`src/rtl/async_fifo_wr_arb_pkg.sv`:
```
// Shared definitions for the FIFO write-side arbiter: FSM encoding and the
// field layout of the word pushed into the FIFO ({id, last, data}).
package async_fifo_wr_arb_pkg;

  typedef enum logic {
    IDLE = 1'b0,
    LOCK = 1'b1
  } arb_state_e;

  localparam int DATA_LSB = 0;

  function automatic int last_bit(input int data_len);
    return data_len;
  endfunction

  function automatic int id_lsb(input int data_len);
    return data_len + 1;
  endfunction

endpackage

```
`src/rtl/async_fifo_wr_arb_rr_pick.sv`:
```
// Combinational round-robin selector: returns the first asserted request
// found by searching cyclically upward from rr_ptr (modulo NUM_REQ).
module async_fifo_wr_arb_rr_pick
  import async_fifo_wr_arb_pkg::*;
#(
  parameter int NUM_REQ = 4,
  parameter int ID_LEN  = 2
) (
  input  logic [NUM_REQ-1:0] req,
  input  logic [ID_LEN-1:0]  rr_ptr,
  output logic               any,
  output logic [ID_LEN-1:0]  index
);

  logic [ID_LEN-1:0]  cand_idx [NUM_REQ];
  logic [NUM_REQ-1:0] cand_hit;

  // Candidate gi is the requester sitting gi places after rr_ptr.
  for (genvar gi = 0; gi < NUM_REQ; gi++) begin : g_cand
    logic [ID_LEN:0] sum;
    assign sum          = {1'b0, rr_ptr} + (ID_LEN+1)'(gi);
    assign cand_idx[gi] = (sum >= (ID_LEN+1)'(NUM_REQ)) ?
                          ID_LEN'(sum - (ID_LEN+1)'(NUM_REQ)) : sum[ID_LEN-1:0];
    assign cand_hit[gi] = req[cand_idx[gi]];
  end

  always_comb begin
    any   = |req;
    index = '0;
    for (int k = NUM_REQ - 1; k >= 0; k--) begin
      if (cand_hit[k]) index = cand_idx[k];
    end
  end

endmodule

```
`src/rtl/async_fifo_wr_arb.sv`:
```
// Packet-granular round-robin arbiter sharing one FIFO write port among
// NUM_REQ requesters; each beat is tagged with its source id and last flag.
module async_fifo_wr_arb
  import async_fifo_wr_arb_pkg::*;
#(
  parameter int NUM_REQ   = 4,
  parameter int DATA_LEN  = 64,
  parameter int ID_LEN    = 2,
  parameter int MAX_BEATS = 16
) (
  input  logic                         clk_w,
  input  logic                         rstn_w,
  input  logic [NUM_REQ-1:0]           req_valid,
  input  logic [NUM_REQ*DATA_LEN-1:0]  req_data,
  input  logic [NUM_REQ-1:0]           req_last,
  output logic [NUM_REQ-1:0]           req_ready,
  input  logic                         fifo_full,
  output logic                         fifo_wen,
  output logic [DATA_LEN+ID_LEN:0]     fifo_data,
  output logic                         busy,
  output logic                         overrun
);

  localparam int CNT_W    = $clog2(MAX_BEATS + 1);
  localparam int LAST_BIT = last_bit(DATA_LEN);
  localparam int ID_LSB   = id_lsb(DATA_LEN);

  arb_state_e        state_reg, state_next;
  logic [ID_LEN-1:0] rr_ptr_reg, rr_ptr_next;
  logic [ID_LEN-1:0] gnt_id_reg, gnt_id_next, gnt_id_wrap;
  logic [CNT_W-1:0]  beat_cnt_reg, beat_cnt_next;
  logic              overrun_reg, overrun_next;

  logic                pick_any;
  logic [ID_LEN-1:0]   pick_idx;
  logic [DATA_LEN-1:0] req_data_arr [NUM_REQ];
  logic                gnt_valid, gnt_last, transfer, watchdog, push_last;

  for (genvar gi = 0; gi < NUM_REQ; gi++) begin : g_req
    assign req_data_arr[gi] = req_data[gi*DATA_LEN +: DATA_LEN];
    assign req_ready[gi]    = (state_reg == LOCK) && !fifo_full &&
                              (gnt_id_reg == ID_LEN'(gi));
  end

  async_fifo_wr_arb_rr_pick #(
    .NUM_REQ (NUM_REQ),
    .ID_LEN  (ID_LEN)
  ) u_rr_pick (
    .req    (req_valid),
    .rr_ptr (rr_ptr_reg),
    .any    (pick_any),
    .index  (pick_idx)
  );

  assign gnt_valid = req_valid[gnt_id_reg];
  assign gnt_last  = req_last[gnt_id_reg];
  assign transfer  = (state_reg == LOCK) && gnt_valid && !fifo_full;
  // A runaway packet is cut at MAX_BEATS by forcing last on the final beat.
  assign watchdog  = transfer && !gnt_last &&
                     (beat_cnt_reg == CNT_W'(MAX_BEATS - 1));
  assign push_last = gnt_last || watchdog;
  assign gnt_id_wrap = (gnt_id_reg == ID_LEN'(NUM_REQ - 1)) ?
                       '0 : gnt_id_reg + ID_LEN'(1);

  assign fifo_wen                          = transfer;
  assign fifo_data[DATA_LSB +: DATA_LEN]   = req_data_arr[gnt_id_reg];
  assign fifo_data[LAST_BIT]               = push_last;
  assign fifo_data[ID_LSB +: ID_LEN]       = gnt_id_reg;
  assign busy                              = (state_reg == LOCK);
  assign overrun                           = overrun_reg;

  always_comb begin
    state_next    = state_reg;
    rr_ptr_next   = rr_ptr_reg;
    gnt_id_next   = gnt_id_reg;
    beat_cnt_next = beat_cnt_reg;
    overrun_next  = overrun_reg || watchdog;
    case (state_reg)
      IDLE: begin
        if (pick_any) begin
          gnt_id_next = pick_idx;
          state_next  = LOCK;
        end
      end
      LOCK: begin
        if (transfer) begin
          if (push_last) begin
            state_next    = IDLE;
            rr_ptr_next   = gnt_id_wrap;
            beat_cnt_next = '0;
          end else begin
            beat_cnt_next = beat_cnt_reg + CNT_W'(1);
          end
        end
      end
      default: state_next = IDLE;
    endcase
  end

  always_ff @(posedge clk_w or negedge rstn_w) begin
    if (!rstn_w) begin
      state_reg    <= IDLE;
      rr_ptr_reg   <= '0;
      gnt_id_reg   <= '0;
      beat_cnt_reg <= '0;
      overrun_reg  <= 1'b0;
    end else begin
      state_reg    <= state_next;
      rr_ptr_reg   <= rr_ptr_next;
      gnt_id_reg   <= gnt_id_next;
      beat_cnt_reg <= beat_cnt_next;
      overrun_reg  <= overrun_next;
    end
  end

endmodule

```
`config.mk`:
```
export PLATFORM = asap7
export DESIGN_NAME = async_fifo_wr_arb
export DESIGN_NICKNAME = d
export VERILOG_FILES = /design/src/rtl/async_fifo_wr_arb_pkg.sv /design/src/rtl/async_fifo_wr_arb_rr_pick.sv /design/src/rtl/async_fifo_wr_arb.sv
export SDC_FILE = /design/constraint.sdc
export NUM_CORES = 1
export LEC_CHECK = 0
export BUFFER_PORTS_ARGS = -buffer_cell BUFx2_ASAP7_75t_R
export CORE_ASPECT_RATIO = 1.5
export CORE_MARGIN = 2
export CORE_UTILIZATION = 41
export CORNER = WC
export CTS_CLUSTER_DIAMETER = 20
export CTS_CLUSTER_SIZE = 10
export DETAILED_ROUTE_END_ITERATION = 16
export PLACE_DENSITY = 0.88
export SETUP_SLACK_MARGIN = 30.0
export SLEW_MARGIN = 25
export SYNTH_ARGS = -nofsm -noshare
export SYNTH_HDL_FRONTEND = slang
export SYNTH_SLANG_ARGS = --single-unit
```
`constraint.sdc`:
```
# times in ps, capacitances in fF
create_clock -name clk_w -period 600 [get_ports clk_w]
set_clock_uncertainty 20 [all_clocks]
set_input_delay 120 -clock clk_w [delete_from_list [all_inputs] [get_ports clk_w]]
set_output_delay 120 -clock clk_w [all_outputs]
set_load 3 [all_outputs]
```
Yosys cells after proc, flatten, opt, wreduce, memory -nomap -nowiden. Cells that the tools add are included.

Bits in registers: 11. Input bits: 267. Word-level logic and storage cells: 77.

Order comparisons: 10. Mux-type cells: 29. Add/subtract/negate cells: 9. Equality and inequality tests: 4. Bitwise gates (word level): 2. Reductions and logical operators: 18.

Operators by type and width (number): binary-select mux 64 bit (select 2 bit) (1); 2-to-1 mux 64 bit (2); 2-to-1 mux 2 bit (9); less-than comparator 2 x 3 -> 1 bit (second input constant) (5); binary-select mux 1 bit (select 2 bit) (6); greater-or-equal comparator 3 bit (second input constant) (4); logical AND 1 bit (9); 2-to-1 mux 1 bit (9); subtractor 2 x 1 -> 2 bit (second input constant) (4); adder 2 x 2 -> 3 bit (second input constant) (2); adder 5 x 1 -> 5 bit (second input constant) (1); == test 5 x 4 -> 1 bit (second input constant) (1); 2-to-1 mux 5 bit (1); == test 2 bit (second input constant) (2); AND reduction 2 bit (2); OR reduction 4 bit (1); adder 2 x 1 -> 3 bit (second input constant) (1); greater-or-equal comparator 2 x 3 -> 1 bit (second input constant) (1); inverter 2 -> 3 bit (1); AND reduction 3 bit (1); adder 2 x 1 -> 2 bit (second input constant) (1); == test 2 x 1 -> 1 bit (second input constant) (1); zero test 1 bit (2); zero test 2 bit (1); other kinds (3) (4).

Logic depth before layout (Yosys ltp). Gate-level depths: netlist of the first run.

Word-level depth: 10. Gate-level depth with buffers: 8.

Modules after synthesis. Synthesis of the first run repeated with hierarchy kept, for this count alone.

Cells, all modules: 520. Area, all modules: 49.499 um2.

Modules (own cells, without submodules): async_fifo_wr_arb (instances 1, area each 48.070 um2, cells each 505); async_fifo_wr_arb_rr_pick (instances 1, area each 1.429 um2, cells each 15).

Worst setup path before layout of the first run. OpenSTA, ideal clock, no wires.

Path type: register to output. From: register gnt_id_reg[1]. To: output port fifo_data[42]. Cell stages (with the launch flop): 8. Path slack: 81.4 ps. Data required time: 460.0 ps. Arrival: 378.6 ps. Cell sequence: DFFASRHQNx1 > BUFx4f > BUFx3 > BUFx2 > AND2x2 > AO21x1 > OR2x2 > OA21x2.

Longest elaborated chain between the ends: 4.

Ends and longest elaborated chain: start, declared (line async_fifo_wr_arb.sv:30) `logic [ID_LEN-1:0] gnt_id_reg, gnt_id_next, gnt_id_wrap;`; start signal, assigned (line async_fifo_wr_arb.sv:110) `gnt_id_reg <= gnt_id_next;`; inverter 2 -> 3 bit (not written as such) (line async_fifo_wr_arb.sv:66) `assign fifo_data[DATA_LSB +: DATA_LEN] = req_data_arr[gnt_id_reg];`; binary-select mux 64 bit (select 2 bit) (line async_fifo_wr_arb.sv:66); 2-to-1 mux 64 bit (not written as such) (2 in series) (line async_fifo_wr_arb.sv:66); end, declared (line async_fifo_wr_arb.sv:19) `output logic [DATA_LEN+ID_LEN:0] fifo_data,`.

No other way between the ends. The select of a mux whose other input is x is not followed.

Worst setup path after layout of the first run.
From: register gnt_id_reg[1]. To: output port fifo_data[29].

The elaborated chain is that of the path after synthesis.

==> impl_metrics.yaml, run 1 <==
finish:
  nNetsFinal: 1136
  nFillCells: 575
  final_common_cell: "BUFx2"
  final_util_pct: 72.1
  layout-drive-gt1-share_pct: 76.2
  largest_reg_flops: 5
  syn_to_final_growth_pct: 71.2
  finish.instance_area_sq_um: 84.9
  mostFrequentLayoutCells: "291 x BUFx2, 137 x AO21x1, 110 x AND2x2"
  diodes: 0
worst_setup_path:
  crit_buf_inv: 3
  crit_path_end_kind: "output port"
  r2r_setup_slack_ps: 109
  arrival_ps: 435
  crit_chain: "BUFx10 > BUFx12f > AND2x2 > AO21x1 > OR2x2 > OA21x2 > BUFx6f"
  r2r_cells: 8
  cpPeakStageDelay_ps: 107
  reg2reg_from: "gnt_id_reg[1]"
  path_class: "register to output port"
  cp.required_ps: 460
  cp-startpoint: "gnt_id_reg[1]"
  reg2reg_to: "rr_ptr_reg[0]"
  crit_slowest_cell: "DFFASRHQNx1"
  start_kind: "register"
  critical_path.top_delay_family: "buffers and inverters"
  crit_fanout: 8
clock_tree:
  cts-root-buf: "BUFx4"
  cts_tree: "done"
  clock_latency_ps: 69
  path_clk_slew_ps: 24
  clockBufferDepth: 2
  cts.sinks: 11
  cts-htree-levels: 1
  cts_inserted_buffers: 3
  holdBufCountCts: 0
logic_synthesis:
  yosysSeqAreaShare_pct: 8.40
  synthTopCellsByArea: "AO21x1 24%, AND2x2 23%, OA21x2 15%"
  synth.yosys.warnings: 1
  syn_area_sq_um: 49.6
  synth.distinct_cells: 31
  synthFlopType: "DFFASRHQNx1"
  syn_inst: 523
  async_reset_ff_share_pct: 100
  synth_area_leader_cell: "AO21x1"
  ys_ff_latch: 11
  avgSynthCellArea_sq_um: 0.0949
  synth_top_cell_area_share_pct: 24.1
placed_design:
  numPortBuffers: 340
  dp_hpwl_um: 1920
  globalplace.congestion: 0.580
  dpl_cell_area_sq_um: 75.5
route:
  antenna_left: 0
  avgViaCountPerCell: 6.88
  drc: 0
  vias: 6645
  avgRoutedWirePerCell_um: 2.70
  dr.first_iter.drc_count: 140
  wl_um: 2610
  drt_pass1_iterations: 2
grt:
  grt_max_degree: 57
  grt_pass1_wl_um: 3400
  gr-usage-all-layers_pct: 12.0
  grt_pass1_vias: 5909
  overflow: 0
power:
  switching_share_pct: 42.0
  pwr-share-clk_pct: 1.8
  vdd_drop_max_mv: 2.94
  pwr-share-comb_pct: 94.2
  totalPowerFinal_mw: 0.798
  seqPwrFrac_pct: 4.1
  p_leak_nw: 1180
  p_int_mw: 0.461
  pwr_density_cell_nw_per_um2: 9400
  p_sw_mw: 0.336
sta:
  relSlewSlack_pct: 59.2
  tightest_slew_ps: 131
  maxSlewViolCount: 0
  timing.fmax_mhz: 1740
  fin_crit_sh_pct: 95.9
  final.setup.tns_ps: 0
  fin_crit_ps: 575
  rsz0062_at_grt: "yes"
  setup_viol: 0
  hold_viol: 0
  whs_ps: 31.7
floorplan:
  die-area_sq_um: 227
  start_util_pct: 42.1
  core_sq_um: 118
  placementRows: 49
  die_x_um: 13.0
  ioPinCount: 341
  die_h_um: 17.5
min_path:
  hold_path.class: "input port to async pin"
run:
  drv_cap: 0
status:
  status: "completed"
==> routing by layer <==
layer	vias up	wire, um	track usage (%)
M5	0	369	9.05
M6	0	0	0
M2	3218	693	21.0
M4	265	439	6.85
M1	2432	-	-
M3	730	1100	22.3
M7	-	0	0
==> power groups by stage <==
stage | sequential, mW | clock (mW) | combinational (mW)
floorplan | 0.0311 | 0 | 0.464
global placement | 0.0321 | 0 | 0.591
detailed placement | 0.0323 | 0 | 0.595
CTS | 0.0324 | 0.0139 | 0.680
global route | 0.0331 | 0.0146 | 0.774
finish | 0.0325 | 0.0141 | 0.752
==> synth_stat cells, types with 3 or more instances <==
library cell	count
AND2x2	130
AND3x1	4
AO21x1	137
BUFx2	42
BUFx6f	3
DFFASRHQNx1	11
INVx1	13
NAND2x1	7
NOR2x1	8
OA21x2	71
OR2x2	66
OR3x1	4
==> stage by stage <==
| step | std cells | setup WS [ps] |
|---|---|---|
| after global routing | 966 | 15.1 |
| after floorplan | 533 | 81.4 |
| after CTS | 959 | 24.2 |
| final | 966 | 24.7 |
| after global placement | 936 | 74.3 |
| after detailed placement | 936 | 70.2 |
==> worst max-delay path by stage <==
stage / end / slack [ps] / cells past startpoint
global route: fifo_data[6] / 15 / 7
global placement: fifo_data[12] / 74 / 7
finish: fifo_data[29] / 25 / 7
floorplan: fifo_data[42] / 81 / 7
detailed placement: fifo_data[49] / 70 / 7
CTS: fifo_data[12] / 24 / 8
==> what timing repair did <==
| action | in CTS | in global routing |
|---|---|---|
| gates resized for setup | 88 | 90 |
| endpoints found under the setup margin | 65 | 66 |
| pin swaps | 1 | 20 |
| setup buffers | 9 | 3 |
| cloned | 10 | 4 |
==> layout make-up <==
cell class,count,area (sq um),share of cell area [%]
Tie cell,11,0.481,0.566
Inverter,16,1.08,1.27
Clock buffer,4,0.379,0.446
Tap cell,98,2.86,3.36
Multi-Input combinational cell,447,42.0,49.5
Sequential cell,11,4.17,4.91
Timing Repair Buffer,379,34.0,40.0
==> worst reg2reg max path, stage by stage, from the launching register on <==
cell	delay, ps
DFFASRHQNx1	107
BUFx3	46
BUFx4f	33
BUFx12f	30
OA211x2	49
AO21x1	42
BUFx2	49
AO21x1	56
AOI22x1	29
==> cells by family after synthesis <==
group,share of synthesized area [%]
buf+inv,9.20
simple gates,39.4
flops,8.40
other cells,0.0881
xor+xnor,0.323
compound gates,42.3
fa+ha+maj,0.264
Power figures use the tool's default switching activity.
==> run 2: changes to the inputs <==
REMOVE_ABC_BUFFERS = 1   (was not set)
SKIP_LAST_GASP = 1   (was not set)
==> run 2 against run 1 <==
  * Sequential share of layout area grew 0.42 points
  * Combinational power shrank 18%
  * Clock power is essentially flat
  * Core utilization shrank 5.7 points
  * Critical path depth is the same
  * Die area is the same
  * Routed wire length shrank 14%
  * Critical path type unchanged
  * Largest cell class unchanged
==> impl_metrics.yaml, run 2 (synthesized netlist as in run 1, its figures left out) <==
clock_tree:
  cts_tree: "done"
  holdBufCountCts: 0
  cts-htree-levels: 1
  cts_inserted_buffers: 3
  clock_latency_ps: 68
  clockBufferDepth: 2
  cts.sinks: 11
  cts-root-buf: "BUFx4"
  path_clk_slew_ps: 23
route:
  avgViaCountPerCell: 6.48
  drt_pass1_iterations: 2
  drc: 0
  wl_um: 2240
  antenna_left: 0
  avgRoutedWirePerCell_um: 2.38
  dr.first_iter.drc_count: 194
  vias: 6108
min_path:
  hold_path.class: "input port to async pin"
sta:
  layout_setup_ws_ps: 17.9
  fin_crit_ps: 582
  fin_crit_sh_pct: 97.0
  rsz0062_at_grt: "yes"
  tightest_slew_ps: 133
  hold_viol: 0
  relSlewSlack_pct: 58.5
  final.setup.tns_ps: 0
  timing.fmax_mhz: 1720
  setup_viol: 0
  maxSlewViolCount: 0
  whs_ps: 32.2
worst_setup_path:
  reg2reg_from: "gnt_id_reg[1]"
  crit_chain: "BUFx6f > BUFx16f > AND2x4 > AO21x1 > OR2x2 > OA21x2 > BUFx2"
  crit_buf_inv: 3
  crit_slowest_cell: "DFFASRHQNx1"
  start_kind: "register"
  critical_path.top_delay_family: "buffers and inverters"
  arrival_ps: 442
  crit_cells: 7
  crit_path_end_kind: "output port"
  cp.required_ps: 460
  cpPeakStageDelay_ps: 92
  path_class: "register to output port"
  cp-startpoint: "gnt_id_reg[1]"
  reg2reg_to: "beat_cnt_reg[1]"
  r2r_cells: 8
  crit_fanout: 60
  endpoint: "fifo_data[57]"
  r2r_setup_slack_ps: 123
status:
  status: "completed"
floorplan:
  die_h_um: 17.5
  core_sq_um: 118
  die_x_um: 13.0
  die-area_sq_um: 227
  ioPinCount: 341
  placementRows: 49
  start_util_pct: 42.1
finish:
  largest_reg_flops: 5
  syn_to_final_growth_pct: 57.6
  mostFrequentLayoutCells: "339 x BUFx2, 137 x AO21x1, 107 x AND2x2"
  nNetsFinal: 1112
  diodes: 0
  layout-drive-gt1-share_pct: 75.6
  final_common_cell: "BUFx2"
  final_util_pct: 66.3
  finish.instance_area_sq_um: 78.2
  layout.cells.non_filler: 942
grt:
  grt_pass1_vias: 5562
  grt_max_degree: 61
  overflow: 0
  grt_pass1_wl_um: 3080
  gr-usage-all-layers_pct: 10.8
placed_design:
  dpl_cell_area_sq_um: 75.2
  post-place-ws_ps: 43.6
  globalplace.congestion: 0.593
  numPortBuffers: 340
  dp_hpwl_um: 1930
  dp_cells: 935
power:
  pwr_density_cell_nw_per_um2: 8490
  vdd_drop_max_mv: 2.62
  p_leak_nw: 1020
  totalPowerFinal_mw: 0.664
run:
  drv_cap: 0
-- run 2: cell count changes in the layout (fill, tap and decap cells not counted), moves of 6 or more --
| cell | before | now |
|---|---|---|
| BUFx6f | 44 | 3 |
| BUFx4f | 7 | 1 |
| BUFx12f | 12 | 3 |
| BUFx2 | 291 | 339 |
| BUFx3 | 23 | 7 |
-- run 2: cell type report --
cell class	count	area, sq um
Tap cell	98	2.86
Clock buffer	4	0.379
Timing Repair Buffer	355	27.2
Inverter	16	0.846
Tie cell	11	0.481
Fill cell	674	39.7
Sequential cell	11	4.17
Multi-Input combinational cell	447	42.3
-- run 2: worst min-delay path by stage --
stage / cells past startpoint / to / start / slack, ps
finish: 1 / busy / rstn_w / 32
global route: 1 / busy / rstn_w / 31
CTS: 1 / busy / rstn_w / 34
detailed placement: 2 / beat_cnt_reg[4] / beat_cnt_reg[4] / 77
global placement: 2 / beat_cnt_reg[4] / beat_cnt_reg[4] / 76
floorplan: 0 / beat_cnt_reg[0] / rstn_w / 72
-- run 2: what timing repair did --
item | 4_1_cts | 5_1_grt
pin swaps | 1 | 15
setup buffers | 2 | 0
gates resized for setup | 23 | 34
endpoints found under the setup margin | 66 | 65
gates cloned | 0 | 1
-- run 2: power breakdown --
group / internal [mW] / switching (mW) / total [mW]
registers: 0.0239 / 0.00814 / 0.0320
clock network: 0.00827 / 0.00563 / 0.0139
logic: 0.331 / 0.286 / 0.618
-- run 2: per-layer routing --
metal / routed length, um / share of wire (%) / global-route usage, %
M2: 602 / 27 / 18.7
M7: 0 / 0 / 0
M4: 347 / 16 / 6.19
M6: 0 / 0 / 0
M3: 889 / 40 / 18.6
M5: 398 / 18 / 10.6
==> run 3: changes to the inputs <==
CAP_MARGIN = 30   (was not set)
CTS_CLUSTER_SIZE = 25   (was 10)
clock period = 615 ps   (was 600 ps; I/O delays follow)
==> run 3 against run 2 <==
  * Critical path depth stayed put
  * Register-to-register slack better by 10 ps
  * Die area did not move
  * Worst hold slack improved by 3.7 ps
  * Power down 4.5%
  * Cell area fell by 1.6%
  * Largest cell class unchanged
  * Largest power group unchanged
==> impl_metrics.yaml, run 3 (synthesized netlist as in run 1, its figures left out) <==
sta:
  tightest_slew_ps: 155
  hold_viol: 0
  layout_setup_ws_ps: 36.2
  fin_crit_ps: 579
  timing.fmax_mhz: 1730
  maxSlewViolCount: 0
  setup_viol: 0
  relSlewSlack_pct: 51.4
  rsz0062_at_grt: "yes"
  fin_crit_sh_pct: 94.1
finish:
  largest_reg_flops: 5
  diodes: 0
  multi_input_area_sq_um: 40.9
  mostFrequentLayoutCells: "350 x BUFx2, 137 x AO21x1, 130 x AND2x2"
  syn_to_final_growth_pct: 55.1
  layout-drive-gt1-share_pct: 75.6
  layout.cells.non_filler: 947
  nNetsFinal: 1117
  layout.area.seq_sq_um: 4.17
  finish.instance_area_sq_um: 77.0
  nFillCells: 662
  final_common_cell: "BUFx2"
route:
  antenna_left: 0
  wl_um: 2200
  vias: 6039
  dr.first_iter.drc_count: 142
  avgViaCountPerCell: 6.38
  drt_pass1_iterations: 3
  avgRoutedWirePerCell_um: 2.32
  drc: 0
worst_setup_path:
  crit_fanout: 63
  crit_cells: 7
  crit_slowest_cell: "DFFASRHQNx1"
  r2r_cells: 8
  crit_buf_inv: 3
  critical_path.top_delay_family: "buffers and inverters"
  arrival_ps: 436
  crit_path_end_kind: "output port"
  cpPeakStageDelay_ps: 92
  cp.required_ps: 472
  path_class: "register to output port"
  crit_chain: "BUFx6f > BUFx12f > AND2x2 > AO21x1 > OR2x2 > OA21x2 > BUFx2"
  start_kind: "register"
run:
  drv_cap: 0
grt:
  use_m4_pct: 5.24
  busiest_layer: "M2"
  m3_usage_pct: 18.7
  gr-usage-all-layers_pct: 10.9
  overflow: 0
  grt_pass1_vias: 5781
  use_m2_pct: 19.7
  grt_max_degree: 64
  grt_pass1_wl_um: 3130
clock_tree:
  cts-root-buf: "BUFx4"
  path_clk_slew_ps: 23
  holdBufCountCts: 0
  cts-htree-levels: 1
  clock_latency_ps: 68
  clockBufferDepth: 2
  cts_inserted_buffers: 3
  cts_tree: "done"
  cts.sinks: 11
floorplan:
  placementRows: 49
  start_util_pct: 42.1
  die-area_sq_um: 227
  ioPinCount: 341
  die_h_um: 17.5
  die_x_um: 13.0
  core_sq_um: 118
power:
  pwr_density_cell_nw_per_um2: 8240
  totalPowerFinal_mw: 0.634
  p_leak_nw: 975
  vdd_drop_max_mv: 2.29
placed_design:
  post-place-ws_ps: 54.5
  globalplace.congestion: 0.594
  dp_cells: 938
  dp_hpwl_um: 1930
  numPortBuffers: 340
  dpl_cell_area_sq_um: 75.4
min_path:
  hold_path.class: "input port to async pin"
status:
  status: "completed"
run 3: cell count changes in the layout (fill, tap and decap cells not counted), moves of 2 or more:
cell    previous run  this run
AND2x2           107       130
AND2x4            23         0
BUFx2            339       350
BUFx3              7         1
BUFx6f             3         5
run 3: worst paths after layout:
path                                 startpoint              end  slack [ps]
worst max-delay path              gnt_id_reg[1]    fifo_data[57]          36
worst min-delay path                     rstn_w    rr_ptr_reg[1]          36
worst max register to register    gnt_id_reg[1]             busy         133
worst min register to register  beat_cnt_reg[4]  beat_cnt_reg[4]          76
max in group asynchronous                rstn_w  beat_cnt_reg[4]         517
min in group clk_w              beat_cnt_reg[4]  beat_cnt_reg[4]          76
run 3: through the flow:
| stage | setup TNS, ps | utilization (%) | hold WS, ps |
|---|---|---|---|
| final | 0 | 65.3 | 35.9 |
| after detailed placement | 0 | 63.9 | 75.5 |
| after global routing | 0 | 65.3 | 36.3 |
| after CTS | 0 | 64.6 | 36.8 |
| after floorplan | -57440 | - | 72.3 |
| after global placement | 0 | 63.9 | 76.3 |
run 3: cell type report:
class	instances	area share, %
well taps	98	3.71
tie cells	11	0.625
repair buffers	360	35.6
flip-flops and latches	11	5.42
multi-input cells	447	53.1
inverters	16	1.10
clock buffers	4	0.493
run 3: worst register-to-register path, delay by kind of cell (launching register included):
kind / cells / stage delay [ps]
buffers and inverters: 3 / 137
AND/OR/NAND/NOR: 1 / 38
AO/OA/AOI/OAI: 4 / 169
flip-flops: 1 / 92
run 3: repair_timing:
| action | CTS | global route |
|---|---|---|
| gates resized for setup | 13 | 12 |
| cloned | 0 | 0 |
| pin swaps | 1 | 1 |
| setup endpoints to repair | 66 | 61 |
| setup buffers | 2 | 3 |
run 3: layer usage:
layer	wire, um	vias up
M3	848	549
M6	0	0
M1	-	2394
M2	584	2835
M5	406	0
M7	0	-
M4	357	261
run 3: where the power goes:
| part | total (mW) | internal (mW) | leakage [nW] | switching (mW) |
|---|---|---|---|---|
| logic | 0.591 | 0.315 | 944 | 0.274 |
| clock network | 0.0135 | 0.00806 | 5.89 | 0.00539 |
| registers | 0.0302 | 0.0233 | 25.8 | 0.00688 |
| total | 0.634 | 0.347 | 975 | 0.286 |
